File: src/rtl/mc8051_intc.sv
// mc8051_intc: 8051-style interrupt controller.
// Five request sources (INT0, T0, INT1, T1, serial) with per-source enables,
// global EA, edge/level trigger on INT0/INT1, fixed index arbitration and a
// req/ack handshake with the CPU.
// Optional macro INTC_NEST_EN: two priority levels with nesting. When it is
// undefined every source is low priority and any in-service level blocks
// further requests.
module mc8051_intc (
    input  logic       clk,
    input  logic       reset_n,
    input  logic [4:0] i_irq,
    input  logic [7:0] i_ie,
    input  logic [4:0] i_ip,
    input  logic [1:0] i_it,
    output logic       int_req_n,
    output logic [7:0] int_so_num,
    input  logic       int_ack_n,
    input  logic       int_reti,
    output logic [4:0] o_pending,
    output logic [1:0] o_isr_lvl
);

    typedef enum logic [1:0] {IDLE, REQ, ACKW} state_t;

    state_t     state;
    logic [1:0] irq_hist;    // previous i_irq for INT0 / INT1
    logic [1:0] edge_flag;   // latched edge pending for INT0 / INT1
    logic [1:0] isr;         // in-service: [1] high, [0] low
    logic       win_hi_q;    // priority of the request currently presented

    logic [1:0] rise;
    logic [1:0] edge_clr;
    logic [4:0] pend;
    logic [4:0] prio;
    logic [4:0] en;
    logic [4:0] cand_hi;
    logic [4:0] cand_lo;
    logic       allow_hi;
    logic       allow_lo;
    logic [2:0] win_idx;
    logic       win_hi;
    logic       found;
    logic       eligible;
    logic       ack_fire;
    logic [1:0] isr_nxt;
    logic       unused_bits;

`ifdef INTC_NEST_EN
    assign prio        = i_ip;
    assign allow_hi    = ~isr[1];
    assign allow_lo    = ~isr[1] & ~isr[0];
    assign o_isr_lvl   = isr;
    assign unused_bits = ^i_ie[6:5];
`else
    assign prio        = '0;
    assign allow_hi    = ~(|isr);
    assign allow_lo    = ~(|isr);
    assign o_isr_lvl   = {1'b0, isr[0]};
    assign unused_bits = ^{i_ie[6:5], i_ip};
`endif

    assign rise = {i_irq[2], i_irq[0]} & ~irq_hist;

    assign pend = {i_irq[4],
                   i_irq[3],
                   i_it[1] ? edge_flag[1] : i_irq[2],
                   i_irq[1],
                   i_it[0] ? edge_flag[0] : i_irq[0]};

    assign o_pending = pend;

    assign en      = pend & i_ie[4:0] & {5{i_ie[7]}};
    assign cand_hi = allow_hi ? (en & prio)  : '0;
    assign cand_lo = allow_lo ? (en & ~prio) : '0;

    assign eligible = (|cand_hi) | (|cand_lo);
    assign ack_fire = (state == REQ) && !int_ack_n;

    // Edge flags of the acknowledged winner are consumed on the ack cycle
    assign edge_clr[0] = ack_fire && (int_so_num[2:0] == 3'd0) && i_it[0];
    assign edge_clr[1] = ack_fire && (int_so_num[2:0] == 3'd2) && i_it[1];

    // Winner: any high candidate first, then lowest index within the level
    always_comb begin
        win_idx = '0;
        win_hi  = 1'b0;
        found   = 1'b0;
        for (int unsigned i = 0; i < 5; i++) begin
            if (cand_hi[i] && !found) begin
                win_idx = 3'(i);
                win_hi  = 1'b1;
                found   = 1'b1;
            end
        end
        for (int unsigned i = 0; i < 5; i++) begin
            if (cand_lo[i] && !found) begin
                win_idx = 3'(i);
                win_hi  = 1'b0;
                found   = 1'b1;
            end
        end
    end

    // In-service update: reti clears the top level before ack sets the new one
    always_comb begin
        isr_nxt = isr;
        if (int_reti) begin
            if (isr[1]) isr_nxt[1] = 1'b0;
            else        isr_nxt[0] = 1'b0;
        end
        if (ack_fire) begin
            if (win_hi_q) isr_nxt[1] = 1'b1;
            else          isr_nxt[0] = 1'b1;
        end
    end

    // Edge detection; a new edge on the ack cycle wins over the clear
    always_ff @(posedge clk or negedge reset_n) begin
        if (!reset_n) begin
            irq_hist  <= '0;
            edge_flag <= '0;
        end else begin
            irq_hist     <= {i_irq[2], i_irq[0]};
            edge_flag[0] <= i_it[0] ? ((edge_flag[0] & ~edge_clr[0]) | rise[0]) : 1'b0;
            edge_flag[1] <= i_it[1] ? ((edge_flag[1] & ~edge_clr[1]) | rise[1]) : 1'b0;
        end
    end

    // In-service level register
    always_ff @(posedge clk or negedge reset_n) begin
        if (!reset_n) isr <= '0;
        else          isr <= isr_nxt;
    end

    // Request/acknowledge handshake with registered outputs
    always_ff @(posedge clk or negedge reset_n) begin
        if (!reset_n) begin
            state      <= IDLE;
            int_req_n  <= 1'b1;
            int_so_num <= '0;
            win_hi_q   <= 1'b0;
        end else begin
            case (state)
                IDLE: begin
                    if (eligible) begin
                        state      <= REQ;
                        int_req_n  <= 1'b0;
                        int_so_num <= {5'd0, win_idx};
                        win_hi_q   <= win_hi;
                    end
                end
                REQ: begin
                    if (!int_ack_n) begin
                        state     <= ACKW;
                        int_req_n <= 1'b1;
                    end
                end
                ACKW: begin
                    if (int_ack_n) state <= IDLE;
                end
                default: begin
                    state     <= IDLE;
                    int_req_n <= 1'b1;
                end
            endcase
        end
    end

endmodule

File: config.mk
export PLATFORM = asap7
export DESIGN_NAME = mc8051_intc
export DESIGN_NICKNAME = d
export VERILOG_FILES = /design/src/rtl/mc8051_intc.sv
export SDC_FILE = /design/constraint.sdc
export NUM_CORES = 1
export LEC_CHECK = 0
export ABC_CLOCK_PERIOD_IN_PS = 520
export BUFFER_PORTS_ARGS = -buffer_cell BUFx3_ASAP7_75t_R
export CORE_MARGIN = 1
export CORE_UTILIZATION = 45
export CORNER = WC
export DETAILED_ROUTE_END_ITERATION = 7
export HOLD_SLACK_MARGIN = 12.0
export PLACE_DENSITY = 0.79
export SYNTH_ARGS = -nofsm -noshare
export SYNTH_HDL_FRONTEND = slang
export SYNTH_SLANG_ARGS = --single-unit
File: constraint.sdc
# times in ps, capacitances in fF
create_clock -name clk -period 520 [get_ports clk]
set_input_delay 52 -clock clk [delete_from_list [all_inputs] [get_ports clk]]
set_output_delay 52 -clock clk [all_outputs]
set_load 10 [all_outputs]
Word-level counts from Yosys, hierarchy flattened
Cells that the tools add are included.
- bits in registers: 12
- latch bits: 0
- RAM bits: 0
- memory bits (read-only): 0
- input bits: 24
- logic and storage cells: 71
- memories kept: 0
- add/subtract/negate cells: 0
- multipliers: 0
- divide/modulo/power cells: 0
- magnitude comparators: 0
- equality and inequality tests: 7
- shifts and indexed selects: 0
- multiplexer cells: 23
- bitwise gates (word level): 11
- reduce and logical (&&, ||, !) cells: 23
- operator list (operator ; number):
    $mux W1 ; 13
    $and A5 B5 Y5 ; 2
    $logic_and A1 B1 Y1 ; 9
    $mux W3 ; 3
    $mux W2 ; 4
    $ne A2 B2 Y1 const B ; 3
    $pmux W2 S3 ; 1
    $reduce_and A3 Y1 ; 2
    $logic_not A1 Y1 ; 5
    $mux W5 ; 1
    $reduce_or A5 Y1 ; 1
    $reduce_and A2 Y1 ; 2
    $eq A3 B2 Y1 const B ; 1
    $logic_not A3 Y1 ; 1
    $not A1 Y1 ; 3
    $pmux W1 S3 ; 1
    $and A1 B1 Y1 ; 2
    $and A2 B2 Y2 ; 1
    $eq A2 B1 Y1 const B ; 1
    $eq A2 B2 Y1 const B ; 1
    $logic_not A2 Y1 ; 1
    $ne A2 B1 Y1 const B ; 1
    $not A2 Y2 ; 1
    $or A1 B1 Y1 ; 2
    other kinds (2) ; 2

Depth between registers and ports, before layout
Gate-level depths: netlist (run 1).
- word-level depth: 17
- depth in mapped cells: 6
- gate-level depth less buffers: 6

Worst setup path before layout (run 1)
No wires, ideal clock.
- kind: reg-to-reg
- start: register isr[0]
- end: register int_so_num[2]
- arrival: 338.4 ps
- required time: 486.6 ps
- slack: 148.2 ps
- cell stages (with the launch flop): 7
- buffers on the path: 0
- clock period less this slack: 371.8 ps
- path through: DFFASRHQNx1 -> AND3x1 -> OA211x2 -> OR2x2 -> OR3x1 -> AO32x1 -> INVx2
- longest elaborated chain between the ends: 15
- ends and longest elaborated chain (element ; line ; text):
    start, declared ; 28 ; logic [1:0] isr;
    start signal, assigned ; 132 ; else isr <= isr_nxt;
    $reduce_or A2 Y1 (*) ; 57 ; assign allow_lo = ~(|isr);
    $mux W5 (*) ; 74 ; assign cand_lo = allow_lo ? (en & ~prio) : '0;
    $mux W1 ; 96 ; if (cand_lo[i] && !found) begin
    $logic_not A1 Y1 ; 96 ;
    $logic_and A1 B1 Y1 ; 96 ;
    $mux W1 ; 96 ;
    $logic_not A1 Y1 ; 96 ;
    $logic_and A1 B1 Y1 ; 96 ;
    $mux W1 ; 96 ;
    $logic_not A1 Y1 ; 96 ;
    $logic_and A1 B1 Y1 ; 96 ;
    $mux W1 ; 96 ;
    $logic_not A1 Y1 ; 96 ;
    $logic_and A1 B1 Y1 ; 96 ;
    $mux W3 ; 96 ;
    end signal, assigned ; 148 ; int_so_num <= {5'd0, win_idx};
    end, declared ; 16 ; output logic [7:0] int_so_num,
Mark *: on every way between the ends. The rest lies on a longest branch, timed or not.
A chain may end at the register's enable or synchronous reset.

Worst setup path after layout (run 1)
Ends and elaborated chain as after synthesis.

==> results of run 1 <==
==> registers in the layout, indices dropped and copies added, names as in the netlist <==
| name | flops |
|---|---|
| isr | 1 |
| int_so_num | 3 |
| edge_flag | 2 |
| int_req_n | 1 |
| state | 2 |
| irq_hist | 2 |
==> placed cells by master, fill, tap and decap left out <==
master,n
AND2x2,7
AND3x1,2
AND4x2,3
AO21x1,2
AO22x1,1
AO32x1,3
BUFx2,9
BUFx3,26
DFFASRHQNx1,11
INVx1,14
INVx2,1
NAND2x1,2
NOR2x1,1
OA211x2,1
OA21x2,7
OA31x2,1
OAI21x1,3
OR2x2,4
OR3x1,1
OR5x1,1
TIEHIx1,11
TIELOx1,6
==> report_power, final <==
part	internal (mW)	switching, mW	leakage (nW)
logic	0.0212	0.0360	104
clock network	0.00605	0.00605	3.77
registers	0.0262	0.00518	25.1
==> layout make-up <==
cell class	count	area share, %
tie	17	5.53
inverter	15	4.98
timing repair buffer	31	19.6
tap	32	6.93
sequential	11	31.0
clock buffer	4	2.17
multi-input combinational	39	29.8
==> path summary, 6_finish.rpt <==
check | start | end | slack (ps) | cells past startpoint
worst max-delay path | isr[0] | int_so_num[2] | 131 | 6
worst min-delay path | i_irq[0] | irq_hist[0] | 18 | 2
worst max register to register | isr[0] | int_so_num[2] | 131 | 6
worst min register to register | int_req_n | int_req_n | 84 | 1
max in group asynchronous | reset_n | int_req_n | 434 | 3
min in group asynchronous | reset_n | int_so_num[2] | 36 | 3
==> worst register-to-register path, delay by kind of cell (launching register included) <==
| family | cells | stage delay, ps |
|---|---|---|
| AOI/OAI and AO/OA | 2 | 107 |
| and+or+nand+nor | 3 | 122 |
| DFF | 1 | 120 |
| buffers and inverters | 1 | 13 |
==> logic make-up (layout without fill, tap and decap cells) <==
kind of cell	after synthesis	count (layout)	share of synthesized area (%)
buffers and inverters	26	50	15.1
and+or+nand+nor	21	21	20.1
DFF	11	11	42.8
other	2	17	0.898
AOI/OAI and AO/OA	18	18	21.1
==> metal layers <==
metal / vias up / part of all wire, %
M6: 0 / 0
M2: 404 / 32
M4: 16 / 15
M3: 55 / 46
M5: 0 / 6.8
M1: 305 / -
M7: - / 0
==> timing repair <==
action	4_1_cts	5_1_grt
hold endpoints to repair	13	1
setup endpoints to repair	0	0
hold buffers	4	1
==> impl_metrics.tcl, run 1 <==
set metrics [dict create \
    busiest_layer "M3" \
    diodes 0 \
    num-nets-final 142 \
    ys_seq_area_share_pct 42.8 \
    run_status "complete, no violations" \
    clkTransAtPathRegs_ps 31 \
    yosysWarnings 1 \
    grt_max_degree 12 \
    synth.top_cell.area_share_pct 42.8 \
    clock-sinks 11 \
    endpoint_kind "register" \
    fin_crit_sh_pct 74.8 \
    clk_latency_ps 58 \
    rsz0062_at_grt "false" \
    powerDensity_nw_per_um2 7490 \
    leakagePower_nw 133 \
    path_buf_inv 1 \
    use_m2_pct 10.7 \
    io_buffers 26 \
    cts_resized 0 \
    global_route.usage.m3_pct 10.8 \
    start_kind "register" \
    gp_congestion 0.467 \
    firstDrtPassIters 2 \
    synthFlopType "DFFASRHQNx1" \
    crit_slowest_cell "DFFASRHQNx1" \
    avgViaCountPerCell 5.23 \
    async_flop_share_pct 100 \
    syn_inst 78 \
    finalSetupViolations 0 \
    path_max_fanout 6 \
    critPathArrivalTime_ps 419 \
    wire_per_inst_um 1.28 \
    layout-drive-gt1-share_pct 50.4 \
    cts_tree "built" \
    coreArea_um2 19.8 \
    slowest_delay_ps 120 \
    ctsHtreeMaxLevel 1 \
    route.detailed.drc 0 \
    die_area_um2 44.2 \
    wl_um 191 \
    fin_hold_ws_ps 17.9 \
    clock_skew_ps 4.76 \
    fp.dieW_um 6.65 \
    tns_ps 0 \
    synth_area_per_cell_um2 0.125 \
    grtUsageTotal_pct 5.60 \
    clock.fmax_mhz 2570 \
    tightest_slew_ps 78.3 \
    grt_pass1_vias 787 \
    post-route-util_pct 67.9 \
    postCtsSetupRepairBufs 0 \
    cts_buffer_depth 2 \
    grt_pass1_wl_um 310 \
    nFillCells 130 \
    ff_latch_area_um2 4.17 \
    ios 40 \
    ant_nets 0 \
    multi_input_area_um2 4.01 \
    synth_area_leaders "DFFASRHQNx1 43%, BUFx2 8.2%, OA21x2 7.3%, AND2x2 6.3%, INVx1 6.3%" \
    period_minus_slack_ps 389 \
    ir_drop_mv 2.23 \
    dp_cells 140 \
    m2_length_um 61 \
    slew_headroom_pct 75.5 \
    layout-area-overhead-vs-synth_pct 38.2 \
    cp_top_family "simple AND/OR/NAND/NOR gates" \
    first_iter_violations 21 \
    hold_violations 0 \
    yosysUniqueCellTypes 21 \
    fin_area_um2 13.5 \
    cts_made_buffers 3 \
    worstSetupPathType "register to register" \
    required_ps 550 \
    hold_path.class "primary input to register" \
    path_cells "AND3x1 -> OA211x2 -> OR2x2 -> OR3x1 -> AO32x1 -> INVx2" \
    grt_overflow_total 0 \
    place_worst_setup_slack_ps 136 \
    max-cap-violations 0 \
    start_util_pct 49.1 \
    vias 780 \
    m3WireLength_um 88 \
    grtUsagem4_pct 2.72 \
    stdcell_count 149 \
    yosysTopAreaCell "DFFASRHQNx1" \
    synth_commonest_cells "14 x INVx1, 11 x BUFx2, 11 x DFFASRHQNx1" \
    wl_m4_um 28 \
    num_rows 16 \
    die_height_um 6.65 \
    p_total_mw 0.101 \
    hpwl_um 158 \
    syn_area_um2 9.74 \
    slew_viol_final 0 \
    ys_ff_latch 11 \
    synthMostInstantiatedCell "INVx1" \
    cts_root_buf "BUFx2" \
    dpl_cell_area_um2 12.8 \
    worst_slack_ps 131 \
]
Power figures use the tool's default switching activity.
==> run 2: changes to the inputs <==
==> config.mk (replaced) <==
export PLATFORM = asap7
export DESIGN_NAME = mc8051_intc
export DESIGN_NICKNAME = d
export VERILOG_FILES = /design/src/rtl/mc8051_intc.sv
export SDC_FILE = /design/constraint.sdc
export NUM_CORES = 1
export LEC_CHECK = 0
export ABC_AREA = 1
export ABC_CLOCK_PERIOD_IN_PS = 410
export BUFFER_PORTS_ARGS = -buffer_cell BUFx3_ASAP7_75t_R
export CORE_MARGIN = 1
export CORE_UTILIZATION = 48
export CORNER = WC
export DETAILED_ROUTE_END_ITERATION = 7
export HOLD_SLACK_MARGIN = 12.0
export PLACE_DENSITY = 0.8
export SYNTH_ARGS = -nofsm -noshare
export SYNTH_HDL_FRONTEND = slang
export SYNTH_SLANG_ARGS = --single-unit
==> constraint.sdc (replaced) <==
# times in ps, capacitances in fF
create_clock -name clk -period 410 [get_ports clk]
set_input_delay 41 -clock clk [delete_from_list [all_inputs] [get_ports clk]]
set_output_delay 41 -clock clk [all_outputs]
set_load 10 [all_outputs]
==> impl_metrics.tcl, run 2 <==
set metrics [dict create \
    die_area_um2 48.1 \
    hold_violations 0 \
    synth_compound_area_share_pct 15.8 \
    synth.top_cell.area_share_pct 35.6 \
    ios 40 \
    synth_area_leaders "DFFASRHQNx1 36%, NAND2x1 9.7%, OAI21x1 6.0%, BUFx2 5.6%, INVx1 5.6%" \
    ant_nets 0 \
    coreArea_um2 22.3 \
    fp.dieW_um 6.94 \
    die_height_um 6.94 \
    final_cell_mix "26 x BUFx3, 15 x INVx1, 13 x NAND2x1, 13 x BUFx2" \
    num-nets-final 168 \
    slew_viol_final 0 \
    p_total_mw 0.143 \
    synth_xor_area_share_pct 0 \
    finalSetupViolations 0 \
    cts_buffer_depth 2 \
    grt_max_degree 12 \
    required_ps 441 \
    worstSetupPathType "register to register" \
    yosysWarnings 1 \
    fin_hold_ws_ps 20.2 \
    path_cells "NAND2x2 -> NOR2x2 -> INVx4 -> OAI21x1 -> OAI21x1 -> NAND2x1 -> OAI21x1" \
    ys_seq_area_share_pct 35.6 \
    slowest_delay_ps 121 \
    tightest_slew_ps 79.8 \
    firstDrtPassIters 1 \
    syn_inst 97 \
    m2_length_um 74 \
    first_iter_violations 0 \
    hold_path.class "primary input to asynchronous set/reset pin" \
    gp_congestion 0.482 \
    synthFlopType "DFFASRHQNx1" \
    grt_pass1_wl_um 376 \
    leakagePower_nw 157 \
    clock.fmax_mhz 2770 \
    run_status "complete, no violations" \
    ir_drop_mv 3.27 \
    slew_headroom_pct 75.1 \
    m3WireLength_um 111 \
    post-route-util_pct 72.3 \
    ys_ff_latch 11 \
    clkTransAtPathRegs_ps 37 \
    vias 919 \
    diodes 0 \
    wl_m4_um 20 \
    tns_ps 0 \
    stdcell_count 177 \
    critPathArrivalTime_ps 393 \
    dpl_cell_area_um2 15.0 \
    start_kind "register" \
    synthSimpleGateAreaFrac_pct 33.6 \
    fin_area_um2 16.1 \
    clk_latency_ps 61 \
    cpMostUsedCell "OAI21x1" \
    start_util_pct 52.5 \
    place_worst_setup_slack_ps 51.3 \
    cts_root_buf "BUFx2" \
    grt_overflow_total 0 \
    avgViaCountPerCell 5.19 \
    synthMostInstantiatedCell "INVx1" \
    hpwl_um 189 \
    grtUsageTotal_pct 5.97 \
    synth_area_per_cell_um2 0.121 \
    yosysTopAreaCell "DFFASRHQNx1" \
    clock-sinks 11 \
    io_buffers 26 \
    final_common_cell "BUFx3" \
    num_rows 17 \
    async_flop_share_pct 100 \
    path_max_fanout 4 \
    ctsHtreeMaxLevel 1 \
    postCtsSetupRepairBufs 0 \
    layout-area-overhead-vs-synth_pct 37.7 \
    period_minus_slack_ps 362 \
    synthAdderAreaFrac_pct 0 \
    fin_crit_sh_pct 88.2 \
    grt_pass1_vias 934 \
    endpoint_kind "register" \
    rsz0062_at_grt "false" \
    cts_tree "built" \
    largest-register "int_so_num" \
    yosysUniqueCellTypes 22 \
    wl_um 224 \
    cts_made_buffers 3 \
    largest_register_ffs 3 \
    syn_area_um2 11.7 \
    worst_slack_ps 48.4 \
    synth_comb_area_leader "simple AND/OR/NAND/NOR gates" \
    clock_skew_ps 4.90 \
    max-cap-violations 0 \
    layout-drive-gt1-share_pct 38.5 \
    powerDensity_nw_per_um2 8860 \
    route.detailed.drc 0 \
    crit_slowest_cell "DFFASRHQNx1" \
    synth_commonest_cells "15 x INVx1, 13 x NAND2x1, 11 x DFFASRHQNx1" \
    wire_per_inst_um 1.27 \
    dp_cells 163 \
]
## run 2: cell count changes after synthesis, moves of 5 or more
cell,previous run,this run
AOI21x1,0,5
NAND2x1,2,13
OA21x2,7,1
NOR2x1,1,7
AND2x2,7,2
## run 2: area by class of cell
type,count,area (um^2)
repair buffers,36,3.00
multi-input cells,55,5.79
inverters,20,1.01
flip-flops and latches,11,4.17
clock buffers,4,0.423
fillers,126,6.18
well taps,34,0.991
tie cells,17,0.744
## run 2: kinds of logic (layout without fill, tap and decap cells)
family                 count (synthesis)  after routing
other                                  2             17
buffers and inverters                 29             60
DFF                                   11             11
AOI/OAI and AO/OA                     16             16
and+or+nand+nor                       39             39
## run 2: timing repair
action                    in CTS  in global routing
gates resized for setup        0                  0
hold endpoints to repair      17                  0
hold buffers                  10                  0
## run 2: path summary, 6_finish.rpt
check,startpoint,end,slack (ps),depth (start not counted)
max in group asynchronous,reset_n,int_req_n,337,3
max reg2reg,isr[0],int_req_n,48,7
min reg2reg,int_req_n,int_req_n,82,1
max,isr[0],int_req_n,48,7
min,reset_n,irq_hist[1],20,3
min in group clk,int_reti,isr[0],32,4
## run 2: layer usage
| layer | up-vias | global-route usage, % | share of wire, % |
|---|---|---|---|
| M6 | 0 | 0 | 0 |
| M2 | 473 | 11.1 | 33 |
| M4 | 26 | 2.63 | 8.9 |
| M1 | 364 | - | - |
| M7 | - | 0 | 0 |
| M5 | 2 | 3.47 | 8.0 |
| M3 | 54 | 12.1 | 50 |
## run 2: power by group
part	internal [mW]	switching, mW	leakage (nW)
Combinational	0.0264	0.0534	125
Clock	0.0138	0.00925	7.07
Sequential	0.0328	0.00716	25.0
Total	0.0730	0.0698	157
## run 2: worst max-delay path, delay by kind of cell (launching register included)
family                 cells  cell delay (ps)
AO/OA/AOI/OAI              3               77
buffers and inverters      1               17
AND/OR/NAND/NOR            3              116
flip-flops                 1              121
==> run 3: changes to the inputs <==
--- a/config.mk
+++ b/config.mk
@@ -11,6 +11,7 @@
 export CORE_MARGIN = 1
 export CORE_UTILIZATION = 48
 export CORNER = WC
+export CTS_BUF_LIST = BUFx8_ASAP7_75t_R BUFx16f_ASAP7_75t_R
 export DETAILED_ROUTE_END_ITERATION = 7
 export HOLD_SLACK_MARGIN = 12.0
 export PLACE_DENSITY = 0.8
==> impl_metrics.tcl, run 3 (same netlist as run 2, synthesis figures left out) <==
set metrics [dict create \
    run_status "complete, no violations" \
    period_minus_slack_ps 357 \
    dpl_cell_area_um2 15.0 \
    dp_cells 163 \
    endpoint_kind "register" \
    fin_crit_sh_pct 87.0 \
    vias 867 \
    grt_pass1_vias 923 \
    diodes 0 \
    wire_per_inst_um 1.27 \
    r2r_start "isr[0]" \
    die_height_um 6.94 \
    gp_congestion 0.482 \
    path_max_fanout 4 \
    grt_overflow_total 0 \
    firstDrtPassIters 2 \
    powerDensity_nw_per_um2 9370 \
    cts_made_buffers 3 \
    wl_um 217 \
    fin_area_um2 15.8 \
    cts_resized 0 \
    layout-drive-gt1-share_pct 35.8 \
    first_iter_violations 11 \
    start_kind "register" \
    r2r-end "int_req_n" \
    worstSetupPathType "register to register" \
    ctsHtreeMaxLevel 1 \
    ir_drop_mv 4.09 \
    tns_ps 0 \
    final_common_cell "BUFx3" \
    num-nets-final 162 \
    stdcell_count 171 \
    slew_headroom_pct 75.0 \
    cts_buffer_depth 2 \
    rsz0062_at_grt "false" \
    rrSetupSlack_ps 53 \
    min-delay-start "i_irq[2]" \
    largest_register_ffs 3 \
    layout-area-overhead-vs-synth_pct 35.4 \
    max-cap-violations 0 \
    required_ps 439 \
    r2r_cells 7 \
    route.detailed.drc 0 \
    fp.dieW_um 6.94 \
    coreArea_um2 22.3 \
    hold_path.class "primary input to register" \
    slew_viol_final 0 \
    die_area_um2 48.1 \
    p_total_mw 0.149 \
    leakagePower_nw 155 \
    final_cell_mix "26 x BUFx3, 15 x INVx1, 13 x NAND2x1" \
    hold_violations 0 \
    num_rows 17 \
    io_buffers 26 \
    fin_hold_ws_ps 12.7 \
    start_util_pct 52.5 \
    cts_root_buf "BUFx8" \
    grt_pass1_wl_um 374 \
    clkTransAtPathRegs_ps 18 \
    avgViaCountPerCell 5.07 \
    holdPathEnd "irq_hist[1]" \
    ios 40 \
    largest-register "int_so_num" \
    grt_max_degree 12 \
    cts_tree "built" \
    clk_latency_ps 61 \
    hpwl_um 189 \
    finalSetupViolations 0 \
    ant_nets 0 \
    clock-sinks 11 \
    critPathArrivalTime_ps 385 \
    grtUsageTotal_pct 6.02 \
    clock.fmax_mhz 2800 \
    whs_path_depth 2 \
    tightest_slew_ps 79.9 \
    clock_skew_ps 1.79 \
]
-- run 3: per-stage QoR --
| stage | utilization, % | worst slack, ps |
|---|---|---|
| final | 71.0 | 53.2 |
| after global routing | 71.0 | 38.7 |
| after CTS | 71.0 | 52.6 |
| after detailed placement | 67.1 | 51.3 |
| after global placement | 67.1 | 54.8 |
| after floorplan | - | 45.3 |
-- run 3: area by class of cell --
type / count / area, um^2
inverters: 20 / 1.01
well taps: 34 / 0.991
fillers: 133 / 6.46
tie cells: 17 / 0.744
clock inverters: 1 / 0.0583
clock buffers: 3 / 0.525
flip-flops and latches: 11 / 4.17
multi-input cells: 55 / 5.79
repair buffers: 30 / 2.57
-- run 3: power breakdown --
part | internal [mW] | switching [mW]
clock network | 0.0199 | 0.00957
logic | 0.0258 | 0.0530
registers | 0.0330 | 0.00709
-- run 3: how the worst max path moves through the flow --
| stage | start | end | slack, ps |
|---|---|---|---|
| finish | isr[0] | int_req_n | 53 |
| global route | isr[0] | int_req_n | 39 |
| CTS | isr[0] | int_req_n | 53 |
| detailed placement | isr[0] | int_req_n | 51 |
| global placement | isr[0] | int_req_n | 55 |
| floorplan | edge_flag[0] | int_so_num[0] | 45 |
-- run 3: metal layers --
layer  wire length [um]  vias up  track usage (%)
M3                  107       50             12.3
M6                    0        0                0
M2                   71      443             10.9
M1                    -      352                -
M5                   16        0             3.21
M4                   22       22             3.14
M7                    0        -                0
-- run 3: timing repair --
item	CTS	global route
setup buffers	0	0
hold buffers	4	0
setup endpoints to repair	0	0
hold endpoints to repair	13	0
-- run 3: worst max-delay path, stage by stage, from the launching register on --
cell         delay [ps]
DFFASRHQNx1         115
NAND2x2              53
NOR2x2               36
INVx4                17
OAI21x1              21
OAI21x1              33
NAND2x1              27
OAI21x1              22
